[src/rtl/freq_div_pkg.sv]
// Shared definitions for the programmable clock divider controller.
//   state_t : controller state encoding
//   MIN_DIV : smallest divide ratio that produces a valid output period
package freq_div_pkg;

   typedef enum logic [1:0] {
      IDLE  = 2'd0,
      RUN   = 2'd1,
      DRAIN = 2'd2
   } state_t;

   localparam int unsigned MIN_DIV = 2;

endpackage

[src/rtl/freq_div_ctrl_if.sv]
// Ratio configuration port of the divider controller.
//   cfg_valid : new divide ratio offered (master -> slave)
//   cfg_div   : offered ratio (master -> slave)
//   cfg_ready : controller can accept a ratio (slave -> master)
//   pending   : accepted ratio waiting for a period boundary (slave -> master)
//   cfg_err   : one-cycle pulse, illegal ratio accepted and discarded (slave -> master)
interface freq_div_ctrl_if #(
   parameter int CW = 8
);
   logic          cfg_valid;
   logic [CW-1:0] cfg_div;
   logic          cfg_ready;
   logic          pending;
   logic          cfg_err;

   modport master (
      output cfg_valid, cfg_div,
      input  cfg_ready, pending, cfg_err
   );

   modport slave (
      input  cfg_valid, cfg_div,
      output cfg_ready, pending, cfg_err
   );
endinterface

[src/rtl/freq_div_ctrl_counter.sv]
// Divide-by-N period counter with registered clk_out and tick.
//   clk, rst   : system clock, synchronous active-low reset
//   start      : begin a fresh period next cycle (cnt=0, clk_out=1, tick=1)
//   count      : counter is running (RUN or DRAIN)
//   stop       : final boundary of a drain; return to rest next cycle
//   load       : take load_div as the ratio in effect next cycle
//   load_div   : new ratio
//   boundary   : current cycle is the last of its period (cnt == cur_div-1)
//   clk_out    : divided clock
//   tick       : first cycle of every output period
//   cur_div    : ratio currently in effect
module freq_div_ctrl_counter #(
   parameter int CW          = 8,
   parameter int DEFAULT_DIV = 6
) (
   input  logic          clk,
   input  logic          rst,
   input  logic          start,
   input  logic          count,
   input  logic          stop,
   input  logic          load,
   input  logic [CW-1:0] load_div,
   output logic          boundary,
   output logic          clk_out,
   output logic          tick,
   output logic [CW-1:0] cur_div
);

   logic [CW-1:0] cnt;
   logic [CW-1:0] cnt_nxt;
   logic [CW-1:0] div_eff;
   logic [CW-1:0] hi;

   // A ratio loaded at a boundary must already shape the high phase of the
   // period that starts in the next cycle, so HI uses the incoming ratio.
   always_comb begin
      div_eff  = load ? load_div : cur_div;
      hi       = div_eff - (div_eff >> 1);
      boundary = (cnt == cur_div - CW'(1));
      cnt_nxt  = boundary ? '0 : cnt + CW'(1);
   end

   always_ff @(posedge clk) begin
      if (!rst) begin
         cnt     <= '0;
         clk_out <= 1'b0;
         tick    <= 1'b0;
         cur_div <= CW'(DEFAULT_DIV);
      end else begin
         if (load)
            cur_div <= load_div;
         if (start) begin
            cnt     <= '0;
            clk_out <= 1'b1;
            tick    <= 1'b1;
         end else if (count && !stop) begin
            cnt     <= cnt_nxt;
            clk_out <= (cnt_nxt < hi);
            tick    <= boundary;
         end else begin
            cnt     <= '0;
            clk_out <= 1'b0;
            tick    <= 1'b0;
         end
      end
   end

endmodule

[src/rtl/freq_div_ctrl.sv]
// Runtime-programmable clock divider controller.
//   clk, rst : system clock, synchronous active-low reset
//   en       : run request (level)
//   cfg      : ratio configuration port (valid/ready, pending, cfg_err)
//   clk_out  : divided clock, registered
//   tick     : pulse on the first cycle of each output period
//   cur_div  : ratio currently in effect
//   busy     : controller is in RUN or DRAIN
//
// state | meaning
// IDLE  | stopped, clk_out low, ratio updates apply immediately
// RUN   | counting periods, en held high
// DRAIN | en dropped, finishing the current period before IDLE
module freq_div_ctrl
   import freq_div_pkg::*;
#(
   parameter int CW          = 8,
   parameter int DEFAULT_DIV = 6
) (
   input  logic            clk,
   input  logic            rst,
   input  logic            en,
   freq_div_ctrl_if.slave  cfg,
   output logic            clk_out,
   output logic            tick,
   output logic [CW-1:0]   cur_div,
   output logic            busy
);

   state_t        state;
   state_t        state_nxt;
   logic          pending;
   logic [CW-1:0] shadow;
   logic          cfg_err;
   logic          boundary;
   logic          start;
   logic          count;
   logic          stop;
   logic          accept;
   logic          legal;
   logic          apply_pend;
   logic          load;
   logic [CW-1:0] load_div;

   always_ff @(posedge clk) begin
      if (!rst)
         state <= IDLE;
      else
         state <= state_nxt;
   end

   always_comb begin
      state_nxt = state;
      case (state)
         IDLE:    if (en) state_nxt = RUN;
         RUN:     if (!en) state_nxt = DRAIN;
         DRAIN:   if (en) state_nxt = RUN;
                  else if (boundary) state_nxt = IDLE;
         default: state_nxt = IDLE;
      endcase
   end

   always_comb begin
      start = (state == IDLE) && en;
      count = (state == RUN) || (state == DRAIN);
      stop  = (state == DRAIN) && !en && boundary;
      busy  = count;
   end

   // A pending ratio is also flushed in IDLE: a handshake landing on the
   // final drain boundary would otherwise be stranded with no later boundary.
   always_comb begin
      accept     = cfg.cfg_valid && !pending;
      legal      = (cfg.cfg_div >= CW'(MIN_DIV));
      apply_pend = pending && ((count && boundary) || (state == IDLE));
      load       = apply_pend || (accept && legal && (state == IDLE));
      load_div   = apply_pend ? shadow : cfg.cfg_div;
   end

   always_ff @(posedge clk) begin
      if (!rst) begin
         pending <= 1'b0;
         shadow  <= CW'(DEFAULT_DIV);
         cfg_err <= 1'b0;
      end else begin
         cfg_err <= accept && !legal;
         if (apply_pend) begin
            pending <= 1'b0;
         end else if (accept && legal && (state != IDLE)) begin
            pending <= 1'b1;
            shadow  <= cfg.cfg_div;
         end
      end
   end

   assign cfg.cfg_ready = !pending;
   assign cfg.pending   = pending;
   assign cfg.cfg_err   = cfg_err;

   freq_div_ctrl_counter #(
      .CW          (CW),
      .DEFAULT_DIV (DEFAULT_DIV)
   ) u_counter (
      .clk      (clk),
      .rst      (rst),
      .start    (start),
      .count    (count),
      .stop     (stop),
      .load     (load),
      .load_div (load_div),
      .boundary (boundary),
      .clk_out  (clk_out),
      .tick     (tick),
      .cur_div  (cur_div)
   );

endmodule

[src/flat_wrapper.sv]
// flat-port wrapper written by rule: the top's interface ports become plain ports
module freq_div_ctrl_flat import freq_div_pkg::*;
#(
   parameter int CW          = 8,
   parameter int DEFAULT_DIV = 6
)
  (clk, rst, en, clk_out, tick, cur_div, busy, cfg_cfg_valid, cfg_cfg_div, cfg_cfg_ready, cfg_pending, cfg_cfg_err);
  freq_div_ctrl_if #(.CW(CW)) cfg_i ();
  input  logic clk;
  input  logic rst;
  input  logic en;
  output logic clk_out;
  output logic tick;
  output logic [CW-1:0] cur_div;
  output logic busy;
  input wire logic [$bits(cfg_i.cfg_valid)-1:0] cfg_cfg_valid;
  input wire logic [$bits(cfg_i.cfg_div)-1:0] cfg_cfg_div;
  output wire logic [$bits(cfg_i.cfg_ready)-1:0] cfg_cfg_ready;
  output wire logic [$bits(cfg_i.pending)-1:0] cfg_pending;
  output wire logic [$bits(cfg_i.cfg_err)-1:0] cfg_cfg_err;
  assign cfg_i.cfg_valid = cfg_cfg_valid;
  assign cfg_i.cfg_div = cfg_cfg_div;
  assign cfg_cfg_ready = cfg_i.cfg_ready;
  assign cfg_pending = cfg_i.pending;
  assign cfg_cfg_err = cfg_i.cfg_err;
  freq_div_ctrl #(.CW(CW), .DEFAULT_DIV(DEFAULT_DIV)) u_core (.clk(clk), .rst(rst), .en(en), .cfg(cfg_i), .clk_out(clk_out), .tick(tick), .cur_div(cur_div), .busy(busy));
endmodule
[config.mk]
export PLATFORM = ihp-sg13g2
export DESIGN_NAME = freq_div_ctrl_flat
export DESIGN_NICKNAME = d
export VERILOG_FILES = /design/src/rtl/freq_div_pkg.sv /design/src/rtl/freq_div_ctrl_if.sv /design/src/rtl/freq_div_ctrl_counter.sv /design/src/rtl/freq_div_ctrl.sv /design/src/flat_wrapper.sv
export SDC_FILE = /design/constraint.sdc
export NUM_CORES = 1
export LEC_CHECK = 0
export CORE_MARGIN = 25
export CORE_UTILIZATION = 55
export DETAILED_ROUTE_END_ITERATION = 8
export DONT_BUFFER_PORTS = 1
export PLACE_DENSITY = 0.82
export REMOVE_ABC_BUFFERS = 1
export SETUP_SLACK_MARGIN = 0.02
export SLEW_MARGIN = 25
export SYNTH_ARGS = -nofsm -noshare
export SYNTH_HDL_FRONTEND = slang
export SYNTH_HIERARCHICAL = 1
export SYNTH_SLANG_ARGS = --single-unit
[constraint.sdc]
create_clock -name clk -period 4.9 [get_ports clk]
set_input_delay 0.735 -clock clk [delete_from_list [all_inputs] [get_ports clk]]
set_output_delay 0.735 -clock clk [all_outputs]
set_load 0.02 [all_outputs]
==> qor.csv, run 1 <==
stage,metric,value,unit
global_routing,largest net degree at the start of global routing,27,
clocking,CTS tree,done,
synthesis,syn_area_per_cell,14.4,um^2
synthesis,commonest cells in the netlist,"dfrbpq_1, a21oi_1, and2_1",
cells_and_area,"Net count, final",359,
worst_setup_path,Crit Path Category,flop to flop,
outcome,status,"complete, no violations",
timing,Final period util,70.2,%
die,Die H,140,um
synthesis,most frequent cell after synthesis,dfrbpq_1,
synthesis,Synth top area share,32.8,%
die,row cnt,23,
worst_setup_path,CP required,5000,ps
worst_setup_path,Worst Setup End Kind,flop,
worst_setup_path,critical path startpoint category,flop,
place,Post-DP HPWL,6190,um
job,max-cap violations,0,
die,core region area,7800,um^2
timing,Setup TNS Final,0,ps
synthesis,Synth Register Bits,30,
route,1st-iter DRT viols,166,
global_routing,GRT Total Usage,5.81,%
timing,clk_skew,3.19,ps
synthesis,sequential fraction of the synthesis area,32.8,%
worst_setup_path,Worst Path Arrival,3540,ps
synthesis,Netlist Area Pre-Place,4480,um^2
min_path,Worst Hold Class,flop to flop,
timing,"Hold Violations, Final",0,
clocking,post-CTS setup buffers,0,
cells_and_area,ANT cells,0,
min_path,Hold Path Cell Cnt,2,
die,# IOs,26,
timing,RSZ-0062 raised after global routing,no,
place,dpl cells,336,
synthesis,Post-Syn Instances,311,
route,via count,2167,
clocking,Clock Sinks,30,
cells_and_area,ratio of cells with drive above 1 in the final layout,5.48,%
pwr,Static Leakage,211,nW
die,Well Taps,0,
global_routing,first-pass GRT wire length,13000,um
timing,setup violators final,0,
route,Vias/cell,6.24,
timing,f_max,291,MHz
synthesis,synth unique cells,37,
synthesis,"Primary FF master, synth",dfrbpq_1,
pwr,Overall Power,0.576,mW
worst_setup_path,RR Startpoint,u_core/u_counter/cur_div[2]$_SDFF_PN1_,
worst_setup_path,worst-path fanout max,8,
synthesis,Yosys warnings,5,
global_routing,initial antenna violation count,0,
place,Port Buffers,0,
clocking,total CTS buffers,9,
min_path,HP Start,u_core/shadow[4]$_SDFFE_PN0P_,
global_routing,grt total ovfl,0,
route,DRC Markers,0,
worst_setup_path,Worst R2R Setup Slack,1460,ps
route,WL/cell,22.5,um
cells_and_area,# fillers,438,
worst_setup_path,R2R Path End,u_core/u_counter/clk_out$_SDFF_PN0_,
place,placer congestion estimate,0.483,
timing,max-fanout violation count,0,
worst_setup_path,worst reg-to-reg path cell count,21,
die,Die X,140,um
timing,actual slew at the worst max-slew pin,277,ps
pwr,Pwr per Cell Area,123,nW/um^2
timing,Worst slew margin,88.9,%
timing,Period minus WS final,3440,ps
route,Routed Antenna Nets,0,
timing,max-slew violations,0,
clocking,Clock Tree Buf Depth,2,
route,Routed Wire Length,7800,um
global_routing,vias in the first global route,2198,
clocking,"Gates resized, CTS repair",0,
synthesis,Synth area leaders,"dfrbpq_1, mux2_1, a21oi_1",
clocking,Worst-Skew Late Latency,220,ps
clocking,CTS Hold Buffers Added,0,
synthesis,Synth area leader,dfrbpq_1,
min_path,Hold Path End,u_core/shadow[4]$_SDFFE_PN0P_,
clocking,Clock transition at path regs,40,ps
route,DRT Pass-1 Iters,4,
clocking,CTS H-tree depth,3,
cells_and_area,Layout Area Growth over Synthesis,4.25,%
die,Starting Density,57.4,%
die,Die ar.,19700,um^2
clocking,CTS root buffer,buf_4,
pwr,maximum vdd drop,0.981,mV
cells_and_area,Non-Filler Instances,347,
[flip-flops by register name (all words and copies together) (netlist names)]
name,cells
u_core/state,2
u_core/u_counter/cnt,8
u_core/cfg.pending,1
u_core/u_counter/cur_div,8
u_core/u_counter/clk_out,1
u_core/shadow,8
u_core/cfg.cfg_err,1
u_core/u_counter/tick,1
[final cells by class]
type / count / area (um^2) / share of cell area (%)
Inverter: 13 / 70.8 / 1.52
Timing Repair Buffer: 16 / 116 / 2.49
Tie cell: 30 / 218 / 4.66
Multi-Input combinational cell: 247 / 2650 / 56.8
Clock buffer: 9 / 131 / 2.80
Sequential cell: 30 / 1470 / 31.5
Clock inverter: 2 / 10.9 / 0.233
[worst max-delay path, stage by stage (launching register included)]
cell and delay [ps]:
dfrbpq_1 170, buf_1 130, buf_1 180, or3_1 210, nor4_2 120, a21oi_1 120, nor4_2 140, nand2_1 160
inv_1 120, a21oi_1 80, nor2_1 180, buf_1 210, mux2_1 230, nand4_1 260, o21ai_1 130, and3_1 200
buf_1 150, xnor2_1 110, a21o_1 130, a221oi_1 40, or3_1 160, a21oi_1 70
[power breakdown]
part | switching [mW] | internal (mW)
registers | 0.0112 | 0.342
clock network | 0.0578 | 0.0681
logic | 0.0546 | 0.0428
[cells in the final DEF (no fill, tap or decap), types with 8 or more instances in the layout]
master	synthesis	routed
a21oi_1	24	24
and2_1	24	24
buf_1	2	16
buf_4	8	9
dfrbpq_1	30	30
inv_1	13	15
mux2_1	22	22
nand2_1	17	17
nand2b_1	19	19
nand3_1	10	10
nand4_1	9	9
nor2_1	18	18
nor2b_1	15	15
nor3_1	12	12
o21ai_1	19	19
tiehi	2	30
xnor2_1	8	8
[routing by layer]
layer | wire length [um] | part of all wire, % | up-vias | GRT usage [%]
Metal1 | - | - | 1141 | -
Metal4 | 334 | 4.3 | 3 | 0.378
Metal2 | 4040 | 52 | 973 | 14.2
Metal5 | 24 | 0.31 | - | 0
Metal3 | 3410 | 44 | 50 | 9.28
[per-stage QoR]
stage               setup WS (ps)  utilization (%)  hold slack (ps)  area, um^2
global placement             1660             58.0              372        4530
detailed placement           1470             58.0              381        4530
global route                 1110             59.8              408        4670
finish                       1460             59.8              389        4670
floorplan                    1840                -              326        4410
CTS                          1460             59.8              393        4670
[how the worst max path moves through the flow]
stage	cells after the start	start	slack, ps	endpoint
3_3_place_gp	21	u_core/u_counter/cur_div[2]$_SDFF_PN1_	1660	u_core/u_counter/clk_out$_SDFF_PN0_
3_5_place_dp	21	u_core/u_counter/cur_div[2]$_SDFF_PN1_	1470	u_core/u_counter/clk_out$_SDFF_PN0_
2_1_floorplan	17	u_core/u_counter/cur_div[1]$_SDFF_PN1_	1840	u_core/u_counter/clk_out$_SDFF_PN0_
5_1_grt	21	u_core/u_counter/cur_div[2]$_SDFF_PN1_	1110	u_core/u_counter/clk_out$_SDFF_PN0_
4_1_cts	21	u_core/u_counter/cur_div[2]$_SDFF_PN1_	1460	u_core/u_counter/clk_out$_SDFF_PN0_
6_report	21	u_core/u_counter/cur_div[2]$_SDFF_PN1_	1460	u_core/u_counter/clk_out$_SDFF_PN0_
[logic make-up after synthesis]
kind of cell,Yosys count,synth area share [%]
compound gates,58,13.0
xor+xnor,15,4.86
buf+inv,32,7.61
flops,30,32.8
mux,23,9.36
other cells,2,0.324
simple gates,151,32.0
Note: power is estimated with default switching activity, not from simulation.
==> run 2: changes to the inputs <==
- PLACE_DENSITY: 0.82 -> 0.85
- clock period: 4.9 -> 3.15 ns (I/O delays scaled with it)
==> run 2 against run 1 <==
  * Sequential power grew 56%
  * Worst setup slack lost 1200 ps
  * Global-route usage grew 0.15 points
  * Critical endpoint unchanged
  * Largest cell class unchanged
==> qor.csv, run 2 (synthesis gave the netlist of run 1 again) <==
stage,metric,value,unit,change
min_path,Hold Path Cell Cnt,1,,was 2
job,max-cap violations,0,,unchanged
route,Routed Antenna Nets,0,,unchanged
route,Vias/cell,6.28,,was 6.24
place,Placement Cell Area,4550,um^2,was 4530 um^2
timing,Setup TNS Final,0,ps,unchanged
worst_setup_path,worst-path fanout max,8,,unchanged
global_routing,grt total ovfl,0,,unchanged
worst_setup_path,critical path startpoint category,flop,,unchanged
worst_setup_path,CP required,3250,ps,was 5000 ps
die,Die H,140,um,unchanged
global_routing,largest net degree at the start of global routing,27,,unchanged
timing,setup violators final,0,,unchanged
die,Starting Density,57.4,%,unchanged
pwr,Switch Pwr,0.198,mW,was 0.124 mW
cells_and_area,ANT cells,0,,unchanged
pwr,Flop pwr share,60.7,%,was 61.2%
timing,max-fanout violation count,0,,unchanged
cells_and_area,Layout Area Growth over Synthesis,6.24,%,was 4.25%
global_routing,vias in the first global route,2218,,was 2198
die,core region area,7800,um^2,unchanged
clocking,Clock Tree Buf Depth,2,,unchanged
timing,"Hold Violations, Final",0,,unchanged
cells_and_area,"Net count, final",365,,was 359
die,Die ar.,19700,um^2,unchanged
timing,Worst slew margin,87.6,%,was 88.9%
place,Post-DP HPWL,6370,um,was 6190 um
timing,max-slew violations,0,,unchanged
timing,clk_skew,4.12,ps,was 3.19 ps
min_path,Worst Hold Class,input port to flop,,was flop to flop
route,WL/cell,23.1,um,was 22.5 um
clocking,CTS root buffer,buf_4,,unchanged
pwr,maximum vdd drop,1.95,mV,was 0.981 mV
cells_and_area,"commonest non-fill, non-tap cell in the layout",tiehi,,
global_routing,first-pass GRT wire length,13300,um,was 13000 um
global_routing,GRT Total Usage,5.96,%,was 5.81%
timing,Period minus WS final,2890,ps,was 3440 ps
timing,Final period util,91.7,%,was 70.2%
cells_and_area,Finished Cell Area,4760,um^2,was 4670 um^2
route,DRT Pass-1 Iters,4,,unchanged
pwr,Pwr per Cell Area,191,nW/um^2,was 123 nW/um^2
clocking,CTS H-tree depth,3,,unchanged
pwr,Logic pwr share,17.5,%,was 16.9%
cells_and_area,biggest regs,"u_core/shadow: 8 flops, u_core/u_counter/cnt: 8 flops, u_core/u_counter/cur_div: 8 flops",,unchanged
clocking,CTS Hold Buffers Added,0,,unchanged
pwr,Sw Share,21.9,%,was 21.4%
clocking,total CTS buffers,9,,unchanged
die,Well Taps,0,,unchanged
route,Routed Wire Length,8150,um,was 7800 um
timing,RSZ-0062 raised after global routing,no,,unchanged
clocking,Clock transition at path regs,40,ps,about the same
worst_setup_path,Crit Path Category,flop to flop,,unchanged
worst_setup_path,Worst Path Arrival,2980,ps,was 3540 ps
place,Port Buffers,0,,unchanged
die,row cnt,23,,unchanged
pwr,Static Leakage,206,nW,was 211 nW
timing,actual slew at the worst max-slew pin,312,ps,was 277 ps
cells_and_area,ratio of cells with drive above 1 in the final layout,9.07,%,was 5.48%
worst_setup_path,worst reg-to-reg path cell count,20,,was 21
timing,f_max,346,MHz,was 291 MHz
route,1st-iter DRT viols,121,,was 166
pwr,Internal Power,0.709,mW,was 0.453 mW
cells_and_area,most frequent cells in the layout,"tiehi, dfrbpq_1, and2_1",,"was dfrbpq_1, tiehi, a21oi_1, and2_1, mux2_1"
clocking,Clock Sinks,30,,unchanged
cells_and_area,# fillers,436,,was 438
route,via count,2218,,was 2167
pwr,Overall Power,0.907,mW,was 0.576 mW
worst_setup_path,Worst Setup End Kind,flop,,unchanged
clocking,Worst-Skew Late Latency,220,ps,about the same
outcome,status,"complete, no violations",,unchanged
clocking,CTS tree,done,,unchanged
route,DRC Markers,0,,unchanged
place,placer congestion estimate,0.488,,was 0.483
pwr,clock power share,21.8,%,was 21.9%
die,# IOs,26,,unchanged
global_routing,initial antenna violation count,0,,unchanged
die,Die X,140,um,unchanged
-- run 2: changes by cell type in the layout (fill, tap and decap cells not counted), moves of 2 or more --
cell,previous run,this run
mux2_1,22,20
mux2_2,1,3
dfrbpq_1,30,28
buf_2,0,4
dfrbpq_2,0,2
-- run 2: timing repair --
action,4_1_cts,5_1_grt
setup buffers,0,4
pin swaps,0,3
gates cloned,0,0
setup endpoints to repair,1,1
gates resized for setup,1,10
-- run 2: power by group through the flow --
stage	Clock (mW)	Sequential, mW	Combinational [mW]
final	0.198	0.550	0.159
after global routing	0.225	0.552	0.176
after CTS	0.205	0.550	0.152
after detailed placement	0	0.555	0.151
after global placement	0	0.554	0.148
after floorplan	0	0.555	0.115
-- run 2: per-stage QoR --
stage | utilization, % | setup slack (ps) | hold WS (ps) | std cells
after global routing | 61.0 | 33.5 | 319 | 353
after detailed placement | 58.2 | 33.9 | 379 | 338
after global placement | 58.2 | 173 | 371 | 338
final | 61.0 | 263 | 340 | 353
after floorplan | - | 92.9 | 326 | 320
after CTS | 60.1 | 125 | 331 | 349
-- run 2: worst paths after layout --
| check | from | to | slack (ps) |
|---|---|---|---|
| max | u_core/u_counter/cur_div[0]$_SDFF_PN0_ | u_core/u_counter/clk_out$_SDFF_PN0_ | 260 |
| min reg2reg | u_core/shadow[0]$_SDFFE_PN0P_ | u_core/shadow[0]$_SDFFE_PN0P_ | 390 |
| max reg2reg | u_core/u_counter/cur_div[0]$_SDFF_PN0_ | u_core/u_counter/clk_out$_SDFF_PN0_ | 260 |
| min | rst | u_core/u_counter/cur_div[5]$_SDFF_PN0_ | 340 |
-- run 2: routing by layer --
metal / vias up / global-route usage (%) / routed length [um]
Metal1: 1151 / - / -
Metal2: 1013 / 15.0 / 4310
Metal3: 54 / 9.48 / 3590
Metal4: 0 / 0.0473 / 247
Metal5: - / 0 / 0
-- run 2: area by class of cell --
type	instances	area (um^2)	area share, %
tie	30	218	4.57
clock buffer	9	131	2.74
timing repair buffer	22	183	3.85
inverter	13	70.8	1.49
sequential	30	1470	31.0
clock inverter	2	10.9	0.229
multi-input combinational	247	2670	56.2
-- run 2: critical path: stages (launching register included) --
cell      delay, ps
dfrbpq_1        240
or2_2           200
nor4_2          150
a21oi_1         130
nor4_2          200
nand2_2         120
inv_1           110
a21oi_1         100
nor2_2          120
nand2b_1        150
buf_2           140
buf_1           130
nand3_1          90
o21ai_1          70
and3_1          200
buf_2           130
nor2_1           50
o21ai_1         110
nand3_1         100
or3_1           160
a21oi_1          60
